File: src/rtl/sc_statemachine_perdio.sv
// Game-outcome controller for the frog game: tracks lives and level, freezes the
// board after a collision and reports respawn, game-over and win to the rest of the system.
module sc_statemachine_perdio #(
    parameter int unsigned LIVES       = 3,
    parameter int unsigned LIVES_WIDTH = 2,
    parameter int unsigned HIT_TICKS   = 4,
    parameter int unsigned LEVEL_WIDTH = 4,
    parameter int unsigned MAX_LEVEL   = 15
) (
    input  logic                   SC_STATEMACHINE_CLOCK_50,
    input  logic                   SC_STATEMACHINE_RESET_InLow,
    input  logic                   SC_STATEMACHINE_start_InLow,
    input  logic                   SC_STATEMACHINE_tick_In,
    input  logic                   SC_STATEMACHINE_perdio_In,
    input  logic                   SC_STATEMACHINE_gano_In,
    output logic [LIVES_WIDTH-1:0] SC_STATEMACHINE_lives_Out,
    output logic [LEVEL_WIDTH-1:0] SC_STATEMACHINE_level_Out,
    output logic                   SC_STATEMACHINE_freeze_Out,
    output logic                   SC_STATEMACHINE_respawn_Out,
    output logic                   SC_STATEMACHINE_gameover_Out,
    output logic                   SC_STATEMACHINE_win_Out,
    output logic [2:0]             SC_STATEMACHINE_state_Out
);

    localparam int unsigned HitCntWidth = $clog2(HIT_TICKS) + 1;
    localparam logic [LIVES_WIDTH-1:0] LivesInit = LIVES_WIDTH'(LIVES);
    localparam logic [LIVES_WIDTH-1:0] LivesOne  = LIVES_WIDTH'(1);
    localparam logic [LEVEL_WIDTH-1:0] LevelOne  = LEVEL_WIDTH'(1);
    localparam logic [LEVEL_WIDTH-1:0] LevelMax  = LEVEL_WIDTH'(MAX_LEVEL);
    localparam logic [HitCntWidth-1:0] HitLast   = HitCntWidth'(HIT_TICKS - 1);

    typedef enum logic [2:0] {
        StIdle = 3'd0,
        StPlay = 3'd1,
        StHit  = 3'd2,
        StLose = 3'd3,
        StWin  = 3'd4
    } state_e;

    state_e                 r_state;
    logic [LIVES_WIDTH-1:0] r_lives;
    logic [LEVEL_WIDTH-1:0] r_level;
    logic [HitCntWidth-1:0] r_hit_cnt;
    logic                   r_prev_start;
    logic                   r_prev_gano;
    logic                   r_freeze;
    logic                   r_respawn;
    logic                   r_gameover;
    logic                   r_win;

    logic w_start_press;
    logic w_gano_rise;

    assign w_start_press = r_prev_start & ~SC_STATEMACHINE_start_InLow;
    assign w_gano_rise   = SC_STATEMACHINE_gano_In & ~r_prev_gano;

    always_ff @(posedge SC_STATEMACHINE_CLOCK_50 or negedge SC_STATEMACHINE_RESET_InLow) begin
        if (!SC_STATEMACHINE_RESET_InLow) begin
            r_state      <= StIdle;
            r_lives      <= LivesInit;
            r_level      <= LevelOne;
            r_hit_cnt    <= '0;
            r_prev_start <= 1'b1;
            r_prev_gano  <= 1'b0;
            r_freeze     <= 1'b1;
            r_respawn    <= 1'b0;
            r_gameover   <= 1'b0;
            r_win        <= 1'b0;
        end else begin
            r_prev_start <= SC_STATEMACHINE_start_InLow;
            r_prev_gano  <= SC_STATEMACHINE_gano_In;
            r_respawn    <= 1'b0;
            case (r_state)
                StIdle: begin
                    r_freeze   <= 1'b1;
                    r_gameover <= 1'b0;
                    r_win      <= 1'b0;
                    if (w_start_press) begin
                        r_state   <= StPlay;
                        r_lives   <= LivesInit;
                        r_level   <= LevelOne;
                        r_freeze  <= 1'b0;
                        r_respawn <= 1'b1;
                    end
                end
                StPlay: begin
                    // Collision is a level and beats a simultaneous goal.
                    if (SC_STATEMACHINE_perdio_In) begin
                        r_freeze <= 1'b1;
                        if (r_lives > LivesOne) begin
                            r_lives   <= r_lives - LivesOne;
                            r_hit_cnt <= '0;
                            r_state   <= StHit;
                        end else begin
                            r_lives    <= '0;
                            r_state    <= StLose;
                            r_gameover <= 1'b1;
                        end
                    end else if (w_gano_rise) begin
                        if (r_level < LevelMax) begin
                            r_level   <= r_level + LevelOne;
                            r_respawn <= 1'b1;
                        end else begin
                            r_state  <= StWin;
                            r_freeze <= 1'b1;
                            r_win    <= 1'b1;
                        end
                    end
                end
                StHit: begin
                    if (SC_STATEMACHINE_tick_In) begin
                        if (r_hit_cnt >= HitLast) begin
                            r_state   <= StPlay;
                            r_freeze  <= 1'b0;
                            r_respawn <= 1'b1;
                        end else begin
                            r_hit_cnt <= r_hit_cnt + 1'b1;
                        end
                    end
                end
                StLose, StWin: begin
                    if (w_start_press) begin
                        r_state    <= StIdle;
                        r_freeze   <= 1'b1;
                        r_gameover <= 1'b0;
                        r_win      <= 1'b0;
                    end
                end
                default: begin
                    r_state    <= StIdle;
                    r_freeze   <= 1'b1;
                    r_gameover <= 1'b0;
                    r_win      <= 1'b0;
                end
            endcase
        end
    end

    assign SC_STATEMACHINE_lives_Out    = r_lives;
    assign SC_STATEMACHINE_level_Out    = r_level;
    assign SC_STATEMACHINE_freeze_Out   = r_freeze;
    assign SC_STATEMACHINE_respawn_Out  = r_respawn;
    assign SC_STATEMACHINE_gameover_Out = r_gameover;
    assign SC_STATEMACHINE_win_Out      = r_win;
    assign SC_STATEMACHINE_state_Out    = r_state;

endmodule

File: config.mk
export PLATFORM = ihp-sg13g2
export DESIGN_NAME = sc_statemachine_perdio
export DESIGN_NICKNAME = d
export VERILOG_FILES = /design/src/rtl/sc_statemachine_perdio.sv
export SDC_FILE = /design/constraint.sdc
export NUM_CORES = 1
export LEC_CHECK = 0
export ABC_CLOCK_PERIOD_IN_PS = 1130
export BUFFER_PORTS_ARGS = -buffer_cell sg13g2_buf_4
export CAP_MARGIN = 20
export CORE_AREA = 30 30 93 96
export CTS_CLUSTER_SIZE = 6
export DETAILED_ROUTE_END_ITERATION = 6
export DIE_AREA = 0 0 123 126
export PLACE_DENSITY = 0.64
export SYNTH_ARGS = -nofsm -noshare
export SYNTH_HDL_FRONTEND = slang
export SYNTH_SLANG_ARGS = --single-unit
File: constraint.sdc
create_clock -name SC_STATEMACHINE_CLOCK_50 -period 1.13 [get_ports SC_STATEMACHINE_CLOCK_50]
set_input_delay 0 -clock SC_STATEMACHINE_CLOCK_50 [delete_from_list [all_inputs] [get_ports SC_STATEMACHINE_CLOCK_50]]
set_output_delay 0 -clock SC_STATEMACHINE_CLOCK_50 [all_outputs]
set_load 0.03 [all_outputs]
==> summary.md, run 1 <==
| Metric | Value |
|---|---|
| Status | complete, no violations |
| Initial Utilization | 43.2% |
| Layout cell share with drive strength beyond 1 | between 10% and 20% |
| #FFs+latches synth | 18 |
| Routed vias/inst | slightly above 6 |
| CP arrival | 1.12 ns |
| Die Y | 126 µm |
| Post-route minimum period | approximately 1.0 ns |
| Final Net Count | ~160 |
| Core region area | 4010 µm² |
| Setup violations, final | 0 |
| Fin Hold WS | 0.00346 ns |
| Total power | 2.45 mW |
| Syn nets | 120 |
| Sink Count | 18 |
| Number of detailed-route iterations in the first pass | 4 |
| Mapped Avg Cell Area | 15.2 µm² |
| Post-cts resize count | 0 |
| Peak supply drop | 0.00919 V |
| IO Port Bufs | 18 |
| Register-to-Register Path Depth | 4 |
| Worst R2R Setup Slack | 0.08 ns |
| Hold crit path type | input port to flip-flop |
| Total wire length | approximately 3.5 mm |
| RSZ-0062 raised after global routing | no |
| Comb power frac | between 30% and 40% |
| Hold bufs inserted after CTS | 2 |
| Clock Power Share | 9.6% |
| Tot GR Track Use | 3.29% |
| Worst-Margin Slew | about 0.3 ns |
| Fin area | about 2100 µm² |
| Vias | 899 |
| Max-fanout violation count | 0 |
| Seq pwr share | 51.2% |
| Crit path capture type | flip-flop |
| Critical Path RT | between 1 and 1.5 ns |
| H-tree levels | 2 |
| Drt initial violations | 45 |
| Lkg Pwr | approximately 130 nW |
| Die ar. | 15,500 µm² |
| Fill count | 242 |
| Yosys synthesis warning count | 1 |
| Final clock skew | 0.0101 ns |
| Switching part of the total | 33.4% |
| Most frequent cells in the layout | dfrbpq_1, buf_4, inv_1, nand3_1, o21ai_1 |
| Setup CP Type | flip-flop to flip-flop |
| Post-synthesis cell area | 1730 µm² |
| I/O Pins | 19 |
| Placed cell area | 2040 µm² |
| Relative slew slack | 87.8% |
| Postcts setup bufs | 0 |
| Slew Limit Fails | 0 |
| First-pass GRT wire length | ~5.6 mm |
| Switching power | 0.819 mW |
| Register area share after synthesis | 50.9% |
| Worst r2r src | SC_STATEMACHINE_state_Out[1] |
| Max Clock Freq | 955 MHz |
| Core Rows | 17 |
| Crit path capture | SC_STATEMACHINE_respawn_Out |
| Clock root buffer | buf_2 |
| Drc violations | 0 |
| Int Pwr | 1.63 mW |
| Clock slew at reported path FFs | 0.06 ns |
| Critical path launch point type | flip-flop |
| Layout area overhead | 23.8% |
| Die width | 123 µm |
| CTS Buf Count | 5 |
| Largest net degree at the start of global routing | 9 |
| Mapped Cells | 114 |
| RD Place Congestion | slightly below 0.5 |
| Netlist cell types | 21 |
| Worst R2R End | SC_STATEMACHINE_respawn_Out |
| CP max FO | 7 |
| Final TNS setup | 0 ns |
| Final count of hold timing violations | 0 |
| ANT cells | 0 |
| Power Dens Cells | 1140 nW/µm² |
| Max clock buf depth | 2 |
| Insertion delay to the later sink of the worst-skew pair | 0.20 ns |
| Number of global-route vias before repair | 906 |
| MaxCap Viol Count | 0 |
| Antenna-violating nets left | 0 |
| Total grt overflow | 0 |
| Initial antenna violation count | 0 |
| Setup crit start | SC_STATEMACHINE_state_Out[1] |
| N_taps | 0 |
| Fin crit share | 92.7% |
| Drt wl/cell | 23.3 µm |
| CTS tree | done |
| Hpwl dp | 2.80 mm |
## metal layers
layer   routed length, µm  vias up  global-route usage (%)
Metal5                  0        -                       0
Metal4                 79        0                       0
Metal3               1600       24                    5.27
Metal2               1800      397                    8.28
Metal1                  -      478                       -
## worst min-delay path by stage
stage / startpoint / to / slack [ns] / depth (start not counted)
detailed placement: SC_STATEMACHINE_gano_In / r_prev_gano / 0.1 / 1
global placement: SC_STATEMACHINE_gano_In / r_prev_gano / 0.1 / 1
CTS: SC_STATEMACHINE_RESET_InLow / SC_STATEMACHINE_state_Out[0] / 0.002 / 1
global route: SC_STATEMACHINE_perdio_In / SC_STATEMACHINE_state_Out[1] / 0.003 / 3
floorplan: SC_STATEMACHINE_gano_In / r_prev_gano / 0.03 / 0
finish: SC_STATEMACHINE_perdio_In / SC_STATEMACHINE_state_Out[1] / 0.003 / 3
## flip-flops by register name, indices dropped and copies added (netlist names)
signal,count
SC_STATEMACHINE_win_Out,1
SC_STATEMACHINE_gameover_Out,1
r_hit_cnt,3
SC_STATEMACHINE_lives_Out,2
r_prev_gano,1
SC_STATEMACHINE_respawn_Out,1
SC_STATEMACHINE_state_Out,3
SC_STATEMACHINE_level_Out,4
r_prev_start,1
SC_STATEMACHINE_freeze_Out,1
## power groups by stage
stage | registers, mW | logic, mW | clock network [mW]
6_report | 1.25 | 0.960 | 0.235
3_5_place_dp | 1.27 | 0.966 | 0
3_3_place_gp | 1.26 | 0.955 | 0
2_1_floorplan | 1.35 | 0.507 | 0
4_1_cts | 1.26 | 0.978 | 0.240
5_1_grt | 1.27 | 1.06 | 0.265
## cells in the mapped netlist, drive strengths merged
master | number | share of area (%)
a21o | 1 | 0.84
nand2 | 7 | 2.9
buf | 1 | 0.84
or3 | 1 | 0.73
or2 | 5 | 2.7
dfrbpq | 18 | 51
mux2 | 2 | 2.1
a21oi | 11 | 5.8
nand4 | 3 | 1.9
nor3 | 3 | 1.6
nand2b | 3 | 1.6
o21ai | 12 | 6.3
nor2b | 3 | 1.6
inv | 16 | 5.1
nand3 | 12 | 6.3
a22oi | 2 | 1.3
nor4 | 5 | 3.8
nor2 | 9 | 3.8
## logic make-up after synthesis
family	Yosys count	synth area share, %
muxes	2	2.10
buffers and inverters	17	5.98
DFF	18	50.9
AOI/OAI and AO/OA	26	14.1
and+or+nand+nor	51	26.8
## per-stage QoR
step	cells	worst slack, ns	util (%)
floorplan	114	0.109	-
global placement	139	0.167	50.8
detailed placement	139	0.117	50.8
CTS	148	0.0875	53.0
global route	149	0.0255	53.4
finish	149	0.0824	53.4
## critical path, stage by stage, from the launching register on
cell	delay (ns)
dfrbpq_1	0.24
or2_2	0.18
nor4_2	0.23
a21o_2	0.20
or2_1	0.08
## area by class of cell
cell class | count | area (µm²) | area share, %
Inverter | 16 | 88.9 | 4.15
Clock inverter | 2 | 10.9 | 0.508
Multi-Input combinational cell | 79 | 746 | 34.8
Clock buffer | 5 | 45.4 | 2.12
Timing Repair Buffer | 29 | 370 | 17.3
Sequential cell | 18 | 882 | 41.2
No activity file was read; power rests on OpenSTA's default activity.
==> run 2, diff against run 1 <==
Settings changed: ABC_AREA set to 1, PLACE_DENSITY 0.64 to 0.65.
==> summary.md, run 2 <==
| Metric | Value |
|---|---|
| WL Metal4 | 26 µm |
| Total wire length | between 3 and 4 mm |
| Max reg flops | 4 |
| RD Place Congestion | 0.479 |
| Hold crit path type | input port to flip-flop |
| Most numerous cell in the Yosys netlist | nand2_1 |
| Post-synthesis cell area | approximately 1800 µm² |
| Lkg Pwr | around 120 nW |
| Vias | 888 |
| Die Y | 126 µm |
| Yosys synthesis warning count | 1 |
| Fin crit share | 89.6% |
| Die ar. | 15,500 µm² |
| Post-route minimum period | 1.01 ns |
| Core region area | 4010 µm² |
| Largest net degree at the start of global routing | 9 |
| Dominant cells by area after synthesis | dfrbpq_1, nand2_1, o21ai_1 |
| Die width | 123 µm |
| CP max FO | 8 |
| Setup violations, final | 0 |
| Dpl ws | 0.0749 ns |
| Crit path capture type | flip-flop |
| Number of detailed-route iterations in the first pass | 4 |
| Register-to-Register Path Depth | 6 |
| Final clock skew | 0.00735 ns |
| Cell mode on critical path | o21ai_1 |
| Layout cell share with drive strength beyond 1 | a little under a quarter |
| Worst r2r src | SC_STATEMACHINE_state_Out[0] |
| Register area share after synthesis | roughly half |
| Initial Utilization | 44.7% |
| Slew Limit Fails | 0 |
| Hold depth | 3 |
| Sink Count | 18 |
| Power Dens Cells | 1030 nW/µm² |
| Routed vias/inst | 5.32 |
| Crit-path leading delay family | simple AND/OR/NAND/NOR gates |
| Final count of hold timing violations | 0 |
| Status | complete, no violations |
| Max-fanout violation count | 0 |
| Mapped Cells | roughly 130 |
| Max Clock Freq | 988 MHz |
| Layout area overhead | 25.1% |
| Mapped Avg Cell Area | 14.0 µm² |
| Clock slew at reported path FFs | 0.05 ns |
| Commonest non-fill, non-tap cell in the layout | nand2_1 |
| ANT cells | 0 |
| #FFs+latches synth | 18 |
| Drt wl/cell | between 15 and 20 µm |
| Worst-Margin Slew | about 0.22 ns |
| N_taps | 0 |
| Clock root buffer | buf_2 |
| Relative slew slack | 91.1% |
| MaxCap Viol Count | 0 |
| Netlist cell types | 20 |
| Hpwl dp | 2.62 mm |
| I/O Pins | 19 |
| Top FF cell, synth | dfrbpq_1 |
| Final worst slack | ~0.12 ns |
| Worst Min Path Start | SC_STATEMACHINE_tick_In |
| Area share of the largest cell type after synthesis | 49.2% |
| Syn nets | 134 |
| Critical Path RT | 1.20 ns |
| Hold endpoint | SC_STATEMACHINE_respawn_Out |
| Tot GR Track Use | around 3.1% |
| CP max stage cell | dfrbpq_1 |
| Largest stage delay, worst path | between 0.2 and 0.3 ns |
| CTS tree | done |
| Insertion delay to the later sink of the worst-skew pair | 0.20 ns |
| First-pass GRT wire length | 5.28 mm |
| Final Net Count | 173 |
| Final TNS setup | 0 ns |
| Peak supply drop | ~0.0089 V |
| Initial antenna violation count | 0 |
| CTS Buf Count | 5 |
| Largest area contributor in the netlist | dfrbpq_1 |
| Number of global-route vias before repair | around 880 |
| Setup CP Type | flip-flop to flip-flop |
| Worst R2R Setup Slack | 0.12 ns |
| Max Used Layer | Metal4 |
| IO Port Bufs | 18 |
| Total grt overflow | 0 |
| RSZ-0062 raised after global routing | no |
| Critical path launch point type | flip-flop |
| Top cells by count, synth | nand2_1, inv_1, dfrbpq_1, o21ai_1, a21oi_1 |
| Drt initial violations | 48 |
| Worst R2R End | r_hit_cnt[1] |
| Core Rows | 17 |
| Antenna-violating nets left | 0 |
| Buffers plus inverters on the worst setup path | 0 |
| Wl on Metal2 | roughly 1.7 mm |
| WL Metal3 | 1.52 mm |
| Worst path cell trace | nor2_2 > nand2_2 > o21ai_1 > and2_1 > nand2_1 > o21ai_1 |
| Drc violations | 0 |
| Max clock buf depth | 2 |
| H-tree levels | 2 |
| Most frequent cells in the layout | nand2_1, inv_1, buf_4, dfrbpq_1, o21ai_1 |
| CP arrival | 1.08 ns |
-- run 2: cell count changes after synthesis, moves of 4 or more --
cell	change
or2_1	-4
nand2_1	+23
nor2_2	+5
nor4_1	-4
inv_1	+5
nand3_1	-5
-- run 2: kinds of logic after synthesis --
| logic type | after synthesis | share of synthesized area, % |
|---|---|---|
| buf+inv | 22 | 7.09 |
| simple gates | 64 | 30.9 |
| xor+xnor | 2 | 1.62 |
| compound gates | 22 | 11.1 |
| flops | 18 | 49.2 |
-- run 2: worst max-delay path by stage --
| stage | start | end | slack (ns) | cells after the start |
|---|---|---|---|---|
| after floorplan | SC_STATEMACHINE_level_Out[1] | SC_STATEMACHINE_level_Out[2] | 0.13 | 7 |
| after global placement | SC_STATEMACHINE_state_Out[1] | SC_STATEMACHINE_level_Out[2] | 0.08 | 8 |
| after detailed placement | SC_STATEMACHINE_state_Out[1] | SC_STATEMACHINE_level_Out[2] | 0.07 | 8 |
| after CTS | SC_STATEMACHINE_state_Out[1] | SC_STATEMACHINE_level_Out[1] | 0.04 | 7 |
| after global routing | SC_STATEMACHINE_level_Out[0] | SC_STATEMACHINE_state_Out[0] | 0.02 | 7 |
| final | SC_STATEMACHINE_state_Out[0] | r_hit_cnt[1] | 0.12 | 6 |
-- run 2: metal layers --
layer / vias up / GRT usage, %
Metal5: - / 0
Metal2: 382 / 7.83
Metal1: 496 / -
Metal3: 10 / 5.02
Metal4: 0 / 0
-- run 2: final cells by class --
class,instances,area [µm²]
multi-input cells,88,782
flip-flops and latches,18,885
clock inverters,2,10.9
repair buffers,32,390
inverters,22,127
clock buffers,5,45.4
fillers,231,1770
-- run 2: stage by stage --
step                      hold WS [ns]  instance area, µm²  util [%]  power [mW]  instances
after floorplan                 0.0322                1790         -        1.74        128
after global placement          0.0955                2090      52.1        2.05        151
after detailed placement        0.0968                2090      52.1        2.06        151
after CTS                       0.0263                2190      54.7        2.30        161
after global routing            0.0142                2240      55.9        2.46        167
final                           0.0259                2240      55.9        2.31        167
-- run 2: worst register-to-register path, delay by kind of cell, from the launching register on --
kind,cells,stage delay [ns]
compound gates,2,0.16
flops,1,0.25
simple gates,4,0.49
-- run 2: report_power, final --
group	switching, mW	internal (mW)
Sequential	0.0989	1.08
Combinational	0.532	0.364
Clock	0.141	0.0931
Total	0.772	1.54
-- run 2: repair_timing --
action                                  CTS  global route
endpoints found under the setup margin    0             9
setup buffers                             0             6
hold buffers                              3             0
gates resized for setup                   0             2
hold endpoints to repair                  5             0
==> run 3, diff against run 2 <==
Settings changed: CORE_AREA 30 30 93 96 to 24 24 87 90, DIE_AREA 0 0 123 126 to 0 0 111 114.
==> summary.md, run 3 (synthesis gave the netlist of run 2 again) <==
| Metric | Value |
|---|---|
| Status | complete, no violations |
| Vias | ~900 |
| Setup violations, final | 0 |
| Insertion delay to the later sink of the worst-skew pair | 0.20 ns |
| CTS Buf Count | 5 |
| Max Clock Freq | 945 MHz |
| Drt wl/cell | 20.6 µm |
| Setup CP Type | flip-flop to flip-flop |
| Drt initial violations | 66 |
| Dpl ws | 0.0158 ns |
| Total wire length | ~3.4 mm |
| RSZ-0062 raised after global routing | no |
| Total power | 2.34 mW |
| Sink Count | 18 |
| Total grt overflow | 0 |
| Worst path cell trace | nand3_1 > nor2_2 > nand3b_1 > nand2_2 > buf_1 > o21ai_1 |
| Antenna-violating nets left | 0 |
| Core Rows | 16 |
| Peak supply drop | 0.0130 V |
| Layout area overhead | 25.7% |
| Max clock buf depth | 2 |
| Final Net Count | 173 |
| RD Place Congestion | a little under 0.5 |
| Max Used Layer | Metal4 |
| Die Y | 114 µm |
| Largest stage delay, worst path | roughly 0.26 ns |
| Max-fanout violation count | 0 |
| Routed vias/inst | 5.36 |
| Number of global-route vias before repair | 953 |
| Wl on Metal2 | 1.97 mm |
| CTS tree | done |
| Drc violations | 0 |
| Power Dens Cells | 1040 nW/µm² |
| Initial antenna violation count | 0 |
| Fin Hold WS | 0.0379 ns |
| Core region area | 3800 µm² |
| WL Metal4 | 42 µm |
| Hpwl dp | 2.69 mm |
| CP max FO | 7 |
| H-tree levels | 2 |
| ANT cells | 0 |
| Hold crit path type | input port to flip-flop |
| Crit path capture type | flip-flop |
| First-pass GRT wire length | a little under 6 mm |
| Max reg flops | 4 |
| Largest net degree at the start of global routing | 9 |
| Die width | between 100 and 150 µm |
| Initial Utilization | between 40% and 50% |
| Final TNS setup | 0 ns |
| Slew Limit Fails | 0 |
| Die ar. | 12,700 µm² |
| Lkg Pwr | 107 nW |
| Post-route minimum period | between 1 and 1.5 ns |
| N_taps | 0 |
| Worst-Margin Slew | 0.226 ns |
| Clock slew at reported path FFs | 0.07 ns |
| Fin crit share | 93.7% |
| Relative slew slack | 91.0% |
| Final count of hold timing violations | 0 |
| MaxCap Viol Count | 0 |
| Final clock skew | between 0.009 and 0.01 ns |
| Final worst slack | approximately 0.072 ns |
| Fin util | 59.2% |
| IO Port Bufs | 18 |
| Layout cell share with drive strength beyond 1 | 23.4% |
| Critical path launch point type | flip-flop |
| WL Metal3 | 1.44 mm |
| Tot GR Track Use | 4.18% |
| Clock root buffer | buf_2 |
| Commonest non-fill, non-tap cell in the layout | nand2_1 |
| CP max stage cell | dfrbpq_1 |
| CP arrival | ~1.1 ns |
| I/O Pins | 19 |
| Number of detailed-route iterations in the first pass | 4 |
| Most frequent cells in the layout | nand2_1, inv_1, buf_4, dfrbpq_1, o21ai_1 |
| Critical Path RT | 1.19 ns |
## run 3: what timing repair did
| action | in CTS | in global routing |
|---|---|---|
| gates resized for setup | 1 | 2 |
| hold buffers | 4 | 0 |
| pin swaps | 1 | 1 |
| setup buffers | 2 | 4 |
| setup endpoints to repair | 2 | 9 |
| endpoints found under the hold margin | 6 | 0 |
## run 3: critical path, delay by kind of cell (launching register included)
kind | cells | cell delay (ns)
AOI/OAI and AO/OA | 1 | 0.09
buffers and inverters | 1 | 0.11
DFF | 1 | 0.26
and+or+nand+nor | 4 | 0.46
## run 3: layer usage
metal	global-route usage, %	vias to the layer above
Metal1	-	495
Metal5	0	-
Metal4	0	0
Metal2	11.2	393
Metal3	6.22	7
## run 3: layout make-up
type,count,area [µm²]
clock inverter,2,10.9
sequential,18,887
multi-input combinational,88,782
inverter,22,127
fill,217,1550
clock buffer,5,45.4
timing repair buffer,32,399
## run 3: through the flow
step / area [µm²] / cells
floorplan: 1790 / 128
global placement: 2080 / 150
detailed placement: 2080 / 150
CTS: 2220 / 163
global route: 2250 / 167
finish: 2250 / 167
## run 3: path summary, 6_finish.rpt
kind / startpoint / end / slack [ns] / depth (start not counted)
min reg2reg: r_hit_cnt[2] / r_hit_cnt[2] / 0.28 / 2
max reg2reg: SC_STATEMACHINE_level_Out[1] / SC_STATEMACHINE_level_Out[3] / 0.07 / 6
max in group asynchronous: SC_STATEMACHINE_RESET_InLow / SC_STATEMACHINE_respawn_Out / 0.47 / 3
min: SC_STATEMACHINE_perdio_In / SC_STATEMACHINE_gameover_Out / 0.04 / 3
min in group asynchronous: SC_STATEMACHINE_RESET_InLow / SC_STATEMACHINE_state_Out[0] / 0.37 / 2
max: SC_STATEMACHINE_level_Out[1] / SC_STATEMACHINE_level_Out[3] / 0.07 / 6
## run 3: where the power goes
group	switching, mW	internal (mW)
sequential	0.100	1.09
clock	0.150	0.0935
combinational	0.550	0.356
